[config.mk]
export PLATFORM = asap7
export DESIGN_NAME = dma_rd_arbiter
export DESIGN_NICKNAME = d
export VERILOG_FILES = /design/src/rtl/dma_rd_arbiter.sv
export SDC_FILE = /design/constraint.sdc
export NUM_CORES = 1
export LEC_CHECK = 0
export BUFFER_PORTS_ARGS = -buffer_cell BUFx4_ASAP7_75t_R
export CAP_MARGIN = 10
export CORE_MARGIN = 1.2
export CORE_UTILIZATION = 49
export CORNER = TC
export CTS_CLUSTER_DIAMETER = 8
export DETAILED_ROUTE_END_ITERATION = 7
export GPL_ROUTABILITY_DRIVEN = 1
export GPL_TIMING_DRIVEN = 0
export MAX_ROUTING_LAYER = M5
export PLACE_DENSITY = 0.88
export SLEW_MARGIN = 20
export SYNTH_ARGS = -nofsm -noshare
export SYNTH_HDL_FRONTEND = slang
export SYNTH_SLANG_ARGS = --single-unit
[constraint.sdc]
# times in ps, capacitances in fF
create_clock -name aclk -period 600 [get_ports aclk]
set_input_delay 120 -clock aclk [delete_from_list [all_inputs] [get_ports aclk]]
set_output_delay 120 -clock aclk [all_outputs]
set_load 5 [all_outputs]
[src/rtl/dma_rd_arbiter.sv]
// dma_rd_arbiter: two-requester AXI4 read-channel arbiter.
// One burst is outstanding at a time. Address requests are granted
// round-robin: when both requesters ask together, prio_reg picks the winner,
// and after each burst the other requester gets priority. Read data is routed
// back to the granted requester with zero latency. len_err is a sticky flag
// that is set when the number of beats does not match the granted arlen.
`timescale 1ns/1ps

module dma_rd_arbiter #(
    parameter int C_AXI_ID_WIDTH   = 1,
    parameter int C_AXI_ADDR_WIDTH = 32,
    parameter int C_AXI_DATA_WIDTH = 32
) (
    input  logic                        aclk,
    input  logic                        arstn,
    // requester 0
    input  logic [C_AXI_ADDR_WIDTH-1:0] s0_araddr,
    input  logic [7:0]                  s0_arlen,
    input  logic                        s0_arvalid,
    output logic                        s0_arready,
    output logic [C_AXI_DATA_WIDTH-1:0] s0_rdata,
    output logic [1:0]                  s0_rresp,
    output logic                        s0_rlast,
    output logic                        s0_rvalid,
    input  logic                        s0_rready,
    // requester 1
    input  logic [C_AXI_ADDR_WIDTH-1:0] s1_araddr,
    input  logic [7:0]                  s1_arlen,
    input  logic                        s1_arvalid,
    output logic                        s1_arready,
    output logic [C_AXI_DATA_WIDTH-1:0] s1_rdata,
    output logic [1:0]                  s1_rresp,
    output logic                        s1_rlast,
    output logic                        s1_rvalid,
    input  logic                        s1_rready,
    // shared master port
    output logic [C_AXI_ID_WIDTH-1:0]   m_arid,
    output logic [C_AXI_ADDR_WIDTH-1:0] m_araddr,
    output logic [7:0]                  m_arlen,
    output logic [2:0]                  m_arsize,
    output logic [1:0]                  m_arburst,
    output logic                        m_arvalid,
    input  logic                        m_arready,
    input  logic [C_AXI_ID_WIDTH-1:0]   m_rid,
    input  logic [C_AXI_DATA_WIDTH-1:0] m_rdata,
    input  logic [1:0]                  m_rresp,
    input  logic                        m_rlast,
    input  logic                        m_rvalid,
    output logic                        m_rready,
    output logic                        len_err
);

    localparam logic [2:0] ARSIZE = 3'($clog2(C_AXI_DATA_WIDTH / 8));

    typedef enum logic [1:0] {
        ST_IDLE,
        ST_ADDR,
        ST_DATA
    } state_t;

    state_t                      state_reg;
    logic                        prio_reg;
    logic                        idx_reg;
    logic                        len_err_reg;
    logic                        m_arvalid_reg;
    logic [C_AXI_ADDR_WIDTH-1:0] addr_reg;
    logic [7:0]                  len_reg;
    logic [8:0]                  beat_cnt_reg;

    // Requester signals gathered into vectors so per-requester logic is generated.
    logic [1:0]                        req_arvalid;
    logic [1:0]                        req_rready;
    logic [1:0]                        req_arready;
    logic [1:0]                        req_rvalid;
    logic [1:0]                        req_rlast;
    logic [1:0]                        grant;
    logic [1:0]                        route;
    logic [1:0][C_AXI_ADDR_WIDTH-1:0]  req_araddr;
    logic [1:0][7:0]                   req_arlen;

    logic in_idle;
    logic in_data;
    logic win_idx;
    logic accept;
    logic beat;
    logic unused_rid;

    assign req_arvalid = {s1_arvalid, s0_arvalid};
    assign req_rready  = {s1_rready, s0_rready};
    assign req_araddr  = {s1_araddr, s0_araddr};
    assign req_arlen   = {s1_arlen, s0_arlen};

    // The ID returned on the read channel is not needed: only one burst is ever in flight.
    assign unused_rid = ^m_rid;

    // Gating with arstn keeps arready low for the whole reset cycle, not just after an edge.
    assign in_idle = (state_reg == ST_IDLE) && arstn;
    assign in_data = (state_reg == ST_DATA);

    // Lone requester wins; on a tie the priority pointer decides.
    assign grant[0] = req_arvalid[0] & (~req_arvalid[1] | ~prio_reg);
    assign grant[1] = req_arvalid[1] & (~req_arvalid[0] |  prio_reg);
    assign win_idx  = grant[1];
    assign accept   = in_idle & (|req_arvalid);

    generate
        for (genvar gi = 0; gi < 2; gi++) begin : g_req
            localparam logic SEL_IDX = (gi == 1);
            assign req_arready[gi] = in_idle & grant[gi];
            assign route[gi]       = in_data & (idx_reg == SEL_IDX);
            assign req_rvalid[gi]  = route[gi] & m_rvalid;
            assign req_rlast[gi]   = route[gi] & m_rlast;
        end
    endgenerate

    assign s0_arready = req_arready[0];
    assign s1_arready = req_arready[1];
    assign s0_rvalid  = req_rvalid[0];
    assign s1_rvalid  = req_rvalid[1];
    assign s0_rlast   = req_rlast[0];
    assign s1_rlast   = req_rlast[1];
    assign s0_rdata   = m_rdata;
    assign s1_rdata   = m_rdata;
    assign s0_rresp   = m_rresp;
    assign s1_rresp   = m_rresp;

    assign m_rready  = in_data & req_rready[idx_reg];
    assign beat      = in_data & m_rvalid & m_rready;

    assign m_arid    = C_AXI_ID_WIDTH'(idx_reg);
    assign m_araddr  = addr_reg;
    assign m_arlen   = len_reg;
    assign m_arsize  = ARSIZE;
    assign m_arburst = 2'b01;
    assign m_arvalid = m_arvalid_reg;
    assign len_err   = len_err_reg;

    // Arbitration FSM: capture the winner, present its address, then count its beats.
    always_ff @(posedge aclk or negedge arstn) begin
        if (!arstn) begin
            state_reg     <= ST_IDLE;
            prio_reg      <= 1'b0;
            idx_reg       <= 1'b0;
            len_err_reg   <= 1'b0;
            m_arvalid_reg <= 1'b0;
            addr_reg      <= '0;
            len_reg       <= '0;
            beat_cnt_reg  <= '0;
        end else begin
            case (state_reg)
                ST_IDLE: begin
                    if (accept) begin
                        addr_reg      <= req_araddr[win_idx];
                        len_reg       <= req_arlen[win_idx];
                        idx_reg       <= win_idx;
                        m_arvalid_reg <= 1'b1;
                        state_reg     <= ST_ADDR;
                    end
                end
                ST_ADDR: begin
                    if (m_arready) begin
                        m_arvalid_reg <= 1'b0;
                        beat_cnt_reg  <= '0;
                        state_reg     <= ST_DATA;
                    end
                end
                ST_DATA: begin
                    if (beat) begin
                        beat_cnt_reg <= beat_cnt_reg + 9'd1;
                        // Early last, or a non-last beat at the final index, both flag a length error.
                        if (m_rlast && (beat_cnt_reg != {1'b0, len_reg})) begin
                            len_err_reg <= 1'b1;
                        end
                        if (!m_rlast && (beat_cnt_reg == {1'b0, len_reg})) begin
                            len_err_reg <= 1'b1;
                        end
                        if (m_rlast) begin
                            prio_reg  <= ~idx_reg;
                            state_reg <= ST_IDLE;
                        end
                    end
                end
                default: begin
                    state_reg <= ST_IDLE;
                end
            endcase
        end
    end

endmodule
==> Word-level counts from Yosys, hierarchy flattened <==
Index checks and enable logic that the tools add are counted.
{ "classes": {"add_sub_neg": 1, "eq_ne": 8, "n_mux": 19, "n_bitwise": 20, "magnitude_cmp": 2, "reduce_logical": 15} }
{ "op_table": {"columns": ["cell", "count"], "rows": [
  ["two-way mux 32 bit", 2],
  ["two-way mux 9 bit", 2],
  ["one-hot mux 9 bit (2 select lines)", 1],
  ["two-way mux 8 bit", 2],
  ["AND 1 bit", 14],
  ["AND reduction 3 bit", 4],
  ["adder 9 x 1 -> 9 bit (second input constant)", 1],
  ["== test 9 x 8 -> 1 bit", 1],
  ["inequality test 9 x 8 -> 1 bit", 1],
  ["two-way mux 2 bit", 4],
  ["two-way mux 1 bit", 6],
  ["inequality test 2 bit (second input constant)", 3],
  ["one-hot mux 2 bit (3 select lines)", 1],
  ["nonzero test 2 bit", 3],
  ["< comparator 1 x 2 -> 1 bit (second input constant)", 2],
  ["NOT 1 bit", 4],
  ["AND reduction 4 bit", 1],
  ["logical AND 1 bit", 3],
  ["== test 2 x 1 -> 1 bit (second input constant)", 1],
  ["== test 2 bit (second input constant)", 1],
  ["zero test 2 bit", 1],
  ["inequality test 2 x 1 -> 1 bit (second input constant)", 1],
  ["OR 1 bit", 2],
  ["one-hot mux 1 bit (2 select lines)", 1],
  ["3 further kinds", 3]
]} }
{ "word_totals": {"in_bits": 124, "reg_bits": 55, "elab_cells": 73, "output_inout_bits": 123} }

==> Logic depth before layout (Yosys ltp) <==
Gate-level depths: netlist of run 1.
{ "depth": {"word_depth": 6, "depth_mapped": 7, "depth_no_buf": 5} }

==> Worst setup path before layout of run 1 <==
Ideal clock, no wire load.
{ "synth_path": {"path_kind": "input -> output", "start": "input s1_arvalid", "end": "output s1_arready", "setup_slack_ps": 265.9, "n_path_buf": 1, "arrival_ps": 214.1, "t_required_ps": 480.0, "cell_stages": 5, "path_cell_list": "INVx1 -> AO21x1 -> BUFx2 -> INVx1 -> AND2x2"} }
{ "synth_between": {"elab_chain_cells": 2} }
{ "synth_lines": {"columns": ["item", "line", "rtl"], "rows": [
  ["start, declared", "29", "input logic s1_arvalid,"],
  ["AND 1 bit", "102", "assign grant[1] = req_arvalid[1] & (~req_arvalid[0] | prio_reg);"],
  ["AND 1 bit", "109", "assign req_arready[gi] = in_idle & grant[gi];"],
  ["end, declared", "30", "output logic s1_arready,"]
]} }
No other way between the ends.

==> Worst setup path after layout of run 1 <==
{ "layout_path": {"start": "input arstn", "end": "output s0_arready"} }
{ "layout_between": {"elab_chain_cells": 2} }
{ "layout_lines": {"columns": ["item", "line", "rtl"], "rows": [
  ["start, declared", "15", "input logic arstn,"],
  ["logical AND 1 bit", "97", "assign in_idle = (state_reg == ST_IDLE) && arstn;"],
  ["AND 1 bit", "109", null],
  ["end, declared", "20", "output logic s0_arready,"]
]} }
No other way between the ends.

==> results of run 1 <==
worst max-delay path by stage:
stage / startpoint / end / depth (start not counted)
floorplan: s1_arvalid / s1_arready / 5
global placement: arstn / s0_arready / 4
detailed placement: arstn / s0_arready / 4
CTS: arstn / s0_arready / 4
global route: arstn / s0_arready / 4
finish: arstn / s0_arready / 4
cell type report:
type	instances	area, µm²	area share (%)
clock inverters	1	0.102	0.130
well taps	74	2.16	2.75
clock buffers	7	0.612	0.780
tie cells	60	2.62	3.34
repair buffers	206	21.0	26.8
flip-flops and latches	55	20.8	26.5
inverters	93	4.08	5.20
multi-input cells	191	20.5	26.1
plain buffers	90	6.56	8.35
through the flow:
step | power (W) | instance area, µm² | hold WS [ps] | cells | worst slack (ps)
finish | 0.000635 | 78.5 | 54.3 | 777 | 171
global route | 0.000657 | 78.5 | 56.5 | 777 | 161
CTS | 0.000639 | 78.5 | 54.9 | 777 | 173
detailed placement | 0.000592 | 77.8 | 57.7 | 769 | 173
global placement | 0.000586 | 77.8 | 57.5 | 769 | 173
floorplan | 0.000458 | 54.6 | 56.0 | 489 | 266
metal layers:
layer	up-vias	routed length [µm]	track usage [%]
M7	-	0	-
M6	0	0	-
M5	0	142	6.01
M4	146	168	5.35
M3	388	624	19.6
M2	2341	436	19.5
M1	1764	-	-
cells in the mapped netlist, drive strengths merged:
master	count
NAND2	43
OA211	43
OR5	2
XOR2	1
AND3	10
AO21	7
AND4	1
OR3	4
NOR2	3
BUF	90
OAI21	4
OA21	3
DFFASRHQN	55
XNOR2	11
INV	93
OR2	1
AOI22	1
TIELO	1
AOI21	42
AND2	12
TIEHI	1
AND5	2
AO221	1
power by group through the flow:
stage                     Combinational, W  Clock [W]  Sequential [W]
after floorplan                   0.000240          0        0.000217
after global placement            0.000363          0        0.000222
after detailed placement          0.000368          0        0.000224
after CTS                         0.000368  0.0000512        0.000219
after global routing              0.000380  0.0000544        0.000223
final                             0.000365  0.0000506        0.000219
logic make-up (layout without fill, tap and decap cells):
| family | after synthesis | in the layout | share of synthesized area, % |
|---|---|---|---|
| compound gates | 101 | 101 | 22.2 |
| xor+xnor | 12 | 12 | 3.69 |
| buf+inv | 183 | 397 | 20.4 |
| flops | 55 | 55 | 40.0 |
| other cells | 2 | 60 | 0.168 |
| simple gates | 78 | 78 | 13.5 |
worst max-delay path: cells and delay by family:
kind | cells | cell delay [ps]
AOI/OAI and AO/OA | 1 | 41
buffers and inverters | 2 | 84
and+or+nand+nor | 1 | 47
==> impl_metrics.csv, run 1 <==
group,metric,value,unit
worst_hold_path,worst_hold_path_type,"flop to flop",
status,status,"complete, no violations",
setup_path,required,480,ps
pwr,internal_power,0.000361,W
logic_synthesis,ys_seq_area_share,40.0,%
timing,min_period,429,ps
detailed_routing,routed_wl,1.37,mm
floorplan,die-height,12.7,µm
timing,slew_violations,0,
setup_path,slowest_delay,52,ps
logic_synthesis,synth_warnings,1,
finish,area_delta_synth_final,50.7,%
setup_path,critPathMaxFanout,56,
grt,grtUsageTotal,13.3,%
finish,final.fill_count,556,
pwr,power_leakage,63.9,nW
grt,grt.overflow.total,0,
timing,fin_setup_tns,0,ps
setup_path,crit_type,"primary input to output port",
setup_path,cp_data_arrival_time,309,ps
detailed_routing,drtIter0Drc,88,
timing,finalSetupViolCount,0,
setup_path,ff2ff_setup_slack,321,ps
detailed_routing,num_vias,4639,
floorplan,dieArea,162,µm²
logic_synthesis,syn_area_per_cell,0.121,µm²
floorplan,rows,37,
worst_hold_path,min_path_cells,1,
timing,finalClockSkew,6.81,ps
setup_path,r2r-start,"state_reg[1]",
grt,grt_pass1_vias,4679,
finish,layout-drive-gt1-share,53.5,%
setup_path,ff2ff_path_depth,5,
clock_network,htree_levels,2,
floorplan,core-area,102,µm²
timing,max_slew_margin,54.0,%
logic_synthesis,yosysTopAreaCellShare,40.0,%
placed_design,portBuffers,206,
grt,grt_pass1_wl,2.17,mm
finish,antenna_cells,0,
setup_path,r2r_end,"beat_cnt_reg[7]",
pwr,switching_power,0.000274,W
detailed_routing,antenna_left,0,
setup_path,endpoint_kind,"output port",
clock_network,cts_tree,"done",
finish,final_common_cell,"BUFx4",
clock_network,postCtsResizedCells,0,
finish,final_cell_mix,"206 x BUFx4, 96 x BUFx2, 92 x INVx1",
setup_path,startpoint_type,"primary input",
timing,period_share,71.5,%
logic_synthesis,synth_cell_types,25,
logic_synthesis,syn-cell-area,52.1,µm²
pwr,pwr-share-comb,57.5,%
job,maxCapViolations,0,
clock_network,cts_setup_buffers,0,
clock_network,cts-hold-fix-buffers,0,
detailed_routing,drc,0,
floorplan,die_x,12.7,µm
setup_path,critical_path.cell_chain,"BUFx4 > AND3x1 > OA211x2 > BUFx4",
clock_network,cts_buffers,5,
logic_synthesis,synth_area_leader_cell,"DFFASRHQNx1",
pwr,power.clock.fraction,8.0,%
clock_network,root_buffer,"BUFx2",
detailed_routing,routedWlPerCell,1.76,µm
detailed_routing,viasPerCell,5.97,
setup_path,critPathSlowestCell,"BUFx4",
finish,final_nets,826,
grt,grt_max_degree,57,
logic_synthesis,synth_cells,431,
pwr,irDropWorstVdd,3.66,mV
timing,worst_slew_pin_slew,147,ps
detailed_routing,drt_first_pass_iters,4,
timing,hold_violations,0,
floorplan,io_pins,247,
pwr,cellPowerDensity,8080,mW/mm²
pwr,switching_share,43.1,%
timing,fmax,2.33,GHz
worst_hold_path,min_to,"m_araddr[1]",
logic_synthesis,ys_ff_latch,55,
setup_path,cp_common_cell,"BUFx4",
worst_hold_path,hold_start,"m_araddr[1]",
timing,rsz0062_at_grt,"no",
placed_design,gp_congestion,0.596,
placed_design,place_hpwl,1.20,mm
clock_network,clock_latency,59,ps
logic_synthesis,synthTopCellsByArea,"DFFASRHQNx1 40%, BUFx2 13%, OA211x2 9.6%",
finish,post-route-util,76.6,%
finish,largest_register_ffs,32,
clock_network,cts_sinks,55,
clock_network,path_clk_slew,46,ps
pwr,seqPwrFrac,34.5,%
clock_network,cts_buffer_depth,2,
floorplan,start_util,50.8,%
Power figures use the tool's default switching activity.
==> inputs of run 2 (changes only) <==
--- a/config.mk
+++ b/config.mk
@@ -8,14 +8,14 @@
 export BUFFER_PORTS_ARGS = -buffer_cell BUFx4_ASAP7_75t_R
 export CAP_MARGIN = 10
 export CORE_MARGIN = 1.2
-export CORE_UTILIZATION = 49
+export CORE_UTILIZATION = 46
 export CORNER = TC
 export CTS_CLUSTER_DIAMETER = 8
 export DETAILED_ROUTE_END_ITERATION = 7
 export GPL_ROUTABILITY_DRIVEN = 1
 export GPL_TIMING_DRIVEN = 0
 export MAX_ROUTING_LAYER = M5
-export PLACE_DENSITY = 0.88
+export PLACE_DENSITY = 0.83
 export SLEW_MARGIN = 20
 export SYNTH_ARGS = -nofsm -noshare
 export SYNTH_HDL_FRONTEND = slang
==> constraint.sdc (replaced) <==
# times in ps, capacitances in fF
create_clock -name aclk -period 440 [get_ports aclk]
set_input_delay 88 -clock aclk [delete_from_list [all_inputs] [get_ports aclk]]
set_output_delay 88 -clock aclk [all_outputs]
set_load 5 [all_outputs]
==> impl_metrics.csv, run 2 (same netlist as run 1, synthesis figures left out) <==
group,metric,value,unit
clock_network,cts_setup_buffers,0,
placed_design,gp_congestion,0.589,
floorplan,die-height,13.0,µm
setup_path,path_buf_inv,2,
grt,grt_max_degree,57,
finish,regArea,20.8,µm²
timing,fin_setup_tns,0,ps
detailed_routing,routedWlPerCell,1.76,µm
timing,finalClockSkew,8.03,ps
setup_path,endpoint_kind,"output port",
clock_network,path_clk_slew,48,ps
grt,grt_pass1_vias,4652,
timing,hold_violations,0,
setup_path,startpoint_type,"flop",
pwr,internal_power,0.000484,W
worst_hold_path,worst_hold_path_type,"primary input to asynchronous set/reset pin",
detailed_routing,drc,0,
pwr,cellPowerDensity,10900,mW/mm²
finish,multi_input_area,20.5,µm²
timing,min_period,365,ps
pwr,power.clock.fraction,6.9,%
grt,grt_pass1_wl,2.14,mm
placed_design,place_hpwl,1.19,mm
clock_network,cts-hold-fix-buffers,0,
clock_network,postCtsResizedCells,0,
setup_path,slowest_delay,80,ps
clock_network,htree_levels,2,
grt,grtUsageTotal,12.7,%
detailed_routing,antenna_left,0,
detailed_routing,num_vias,4597,
pwr,switching_share,43.4,%
finish,final_cell_mix,"206 x BUFx4, 96 x BUFx2, 92 x INVx1",
setup_path,startpoint,"state_reg[1]",
detailed_routing,routed_wl,1.37,mm
setup_path,critical_path.cell_chain,"INVx1 > AND3x1 > AND2x2 > BUFx4",
timing,rsz0062_at_grt,"no",
grt,grt.overflow.total,0,
finish,area_delta_synth_final,50.4,%
floorplan,rows,38,
setup_path,critPathMaxFanout,8,
timing,max_slew_margin,57.4,%
timing,worst_slew_pin_slew,136,ps
placed_design,portBuffers,206,
pwr,irDropWorstVdd,4.90,mV
timing,fmax,2.74,GHz
job,maxCapViolations,0,
clock_network,cts_buffer_depth,2,
pwr,power_leakage,63.7,nW
clock_network,cts_sinks,55,
floorplan,io_pins,247,
floorplan,start_util,48.0,%
finish,final_common_cell,"BUFx4",
floorplan,dieArea,170,µm²
setup_path,cp_data_arrival_time,277,ps
finish,final_nets,826,
floorplan,core-area,109,µm²
timing,whs,45.0,ps
clock_network,root_buffer,"BUFx2",
setup_path,r2r-start,"state_reg[1]",
finish,layout-drive-gt1-share,53.4,%
detailed_routing,drtIter0Drc,99,
detailed_routing,viasPerCell,5.91,
pwr,pwr-share-comb,58.2,%
setup_path,crit_type,"flop to output port",
timing,slew_violations,0,
finish,largest_register_ffs,32,
setup_path,critPathSlowestCell,"DFFASRHQNx1",
floorplan,die_x,13.0,µm
timing,finalSetupViolCount,0,
setup_path,required,352,ps
finish,final.fill_count,598,
clock_network,clock_latency,59,ps
finish,antenna_cells,0,
pwr,switching_power,0.000372,W
clock_network,cts_buffers,5,
timing,period_share,82.9,%
detailed_routing,drt_first_pass_iters,4,
status,status,"complete, no violations",
setup_path,crit_family,"simple AND/OR/NAND/NOR gates",
pwr,seqPwrFrac,34.9,%
clock_network,cts_tree,"done",
## run 2: layout make-up
type	count	share of cell area (%)
Tie cell	60	3.35
Multi-Input combinational cell	191	26.2
Inverter	93	5.21
Clock inverter	1	0.0930
Tap cell	76	2.83
Clock buffer	6	0.558
Sequential cell	55	26.6
Timing Repair Buffer	206	26.8
Buffer	90	8.37
## run 2: metal layers
metal	share of wire [%]	wire (µm)	up-vias	GRT usage, %
M1	-	-	1763	-
M2	31	431	2321	18.9
M3	44	608	379	18.9
M4	15	201	134	5.69
M5	9.5	130	0	4.47
M6	0	0	0	-
M7	0	0	-	-
## run 2: power groups by stage
stage          combinational (W)  clock (W)  sequential, W
3_5_place_dp            0.000501          0       0.000305
3_3_place_gp            0.000496          0       0.000303
4_1_cts                 0.000502  0.0000592       0.000299
6_report                0.000498  0.0000588       0.000299
2_1_floorplan           0.000328          0       0.000296
5_1_grt                 0.000519  0.0000631       0.000304
## run 2: final timing paths
path                       slack [ps]  depth (start not counted)         endpoint
min reg2reg                        55                          1      m_araddr[9]
max in group asynchronous         352                          1      m_araddr[0]
max reg2reg                       157                          5  beat_cnt_reg[7]
min                                45                          1     m_araddr[15]
max                                75                          4        s1_rvalid
min in group aclk                  50                          3     state_reg[0]
## run 2: stage by stage
step / instances / total power, W / instance area, µm² / util [%] / setup WS [ps]
2_1_floorplan: 489 / 0.000624 / 54.6 / - / 170
3_3_place_gp: 771 / 0.000800 / 77.9 / 71.7 / 76.8
3_5_place_dp: 771 / 0.000807 / 77.9 / 71.7 / 76.6
4_1_cts: 778 / 0.000861 / 78.4 / 72.2 / 76.7
5_1_grt: 778 / 0.000887 / 78.4 / 72.2 / 67.6
6_report: 778 / 0.000856 / 78.4 / 72.2 / 75.4
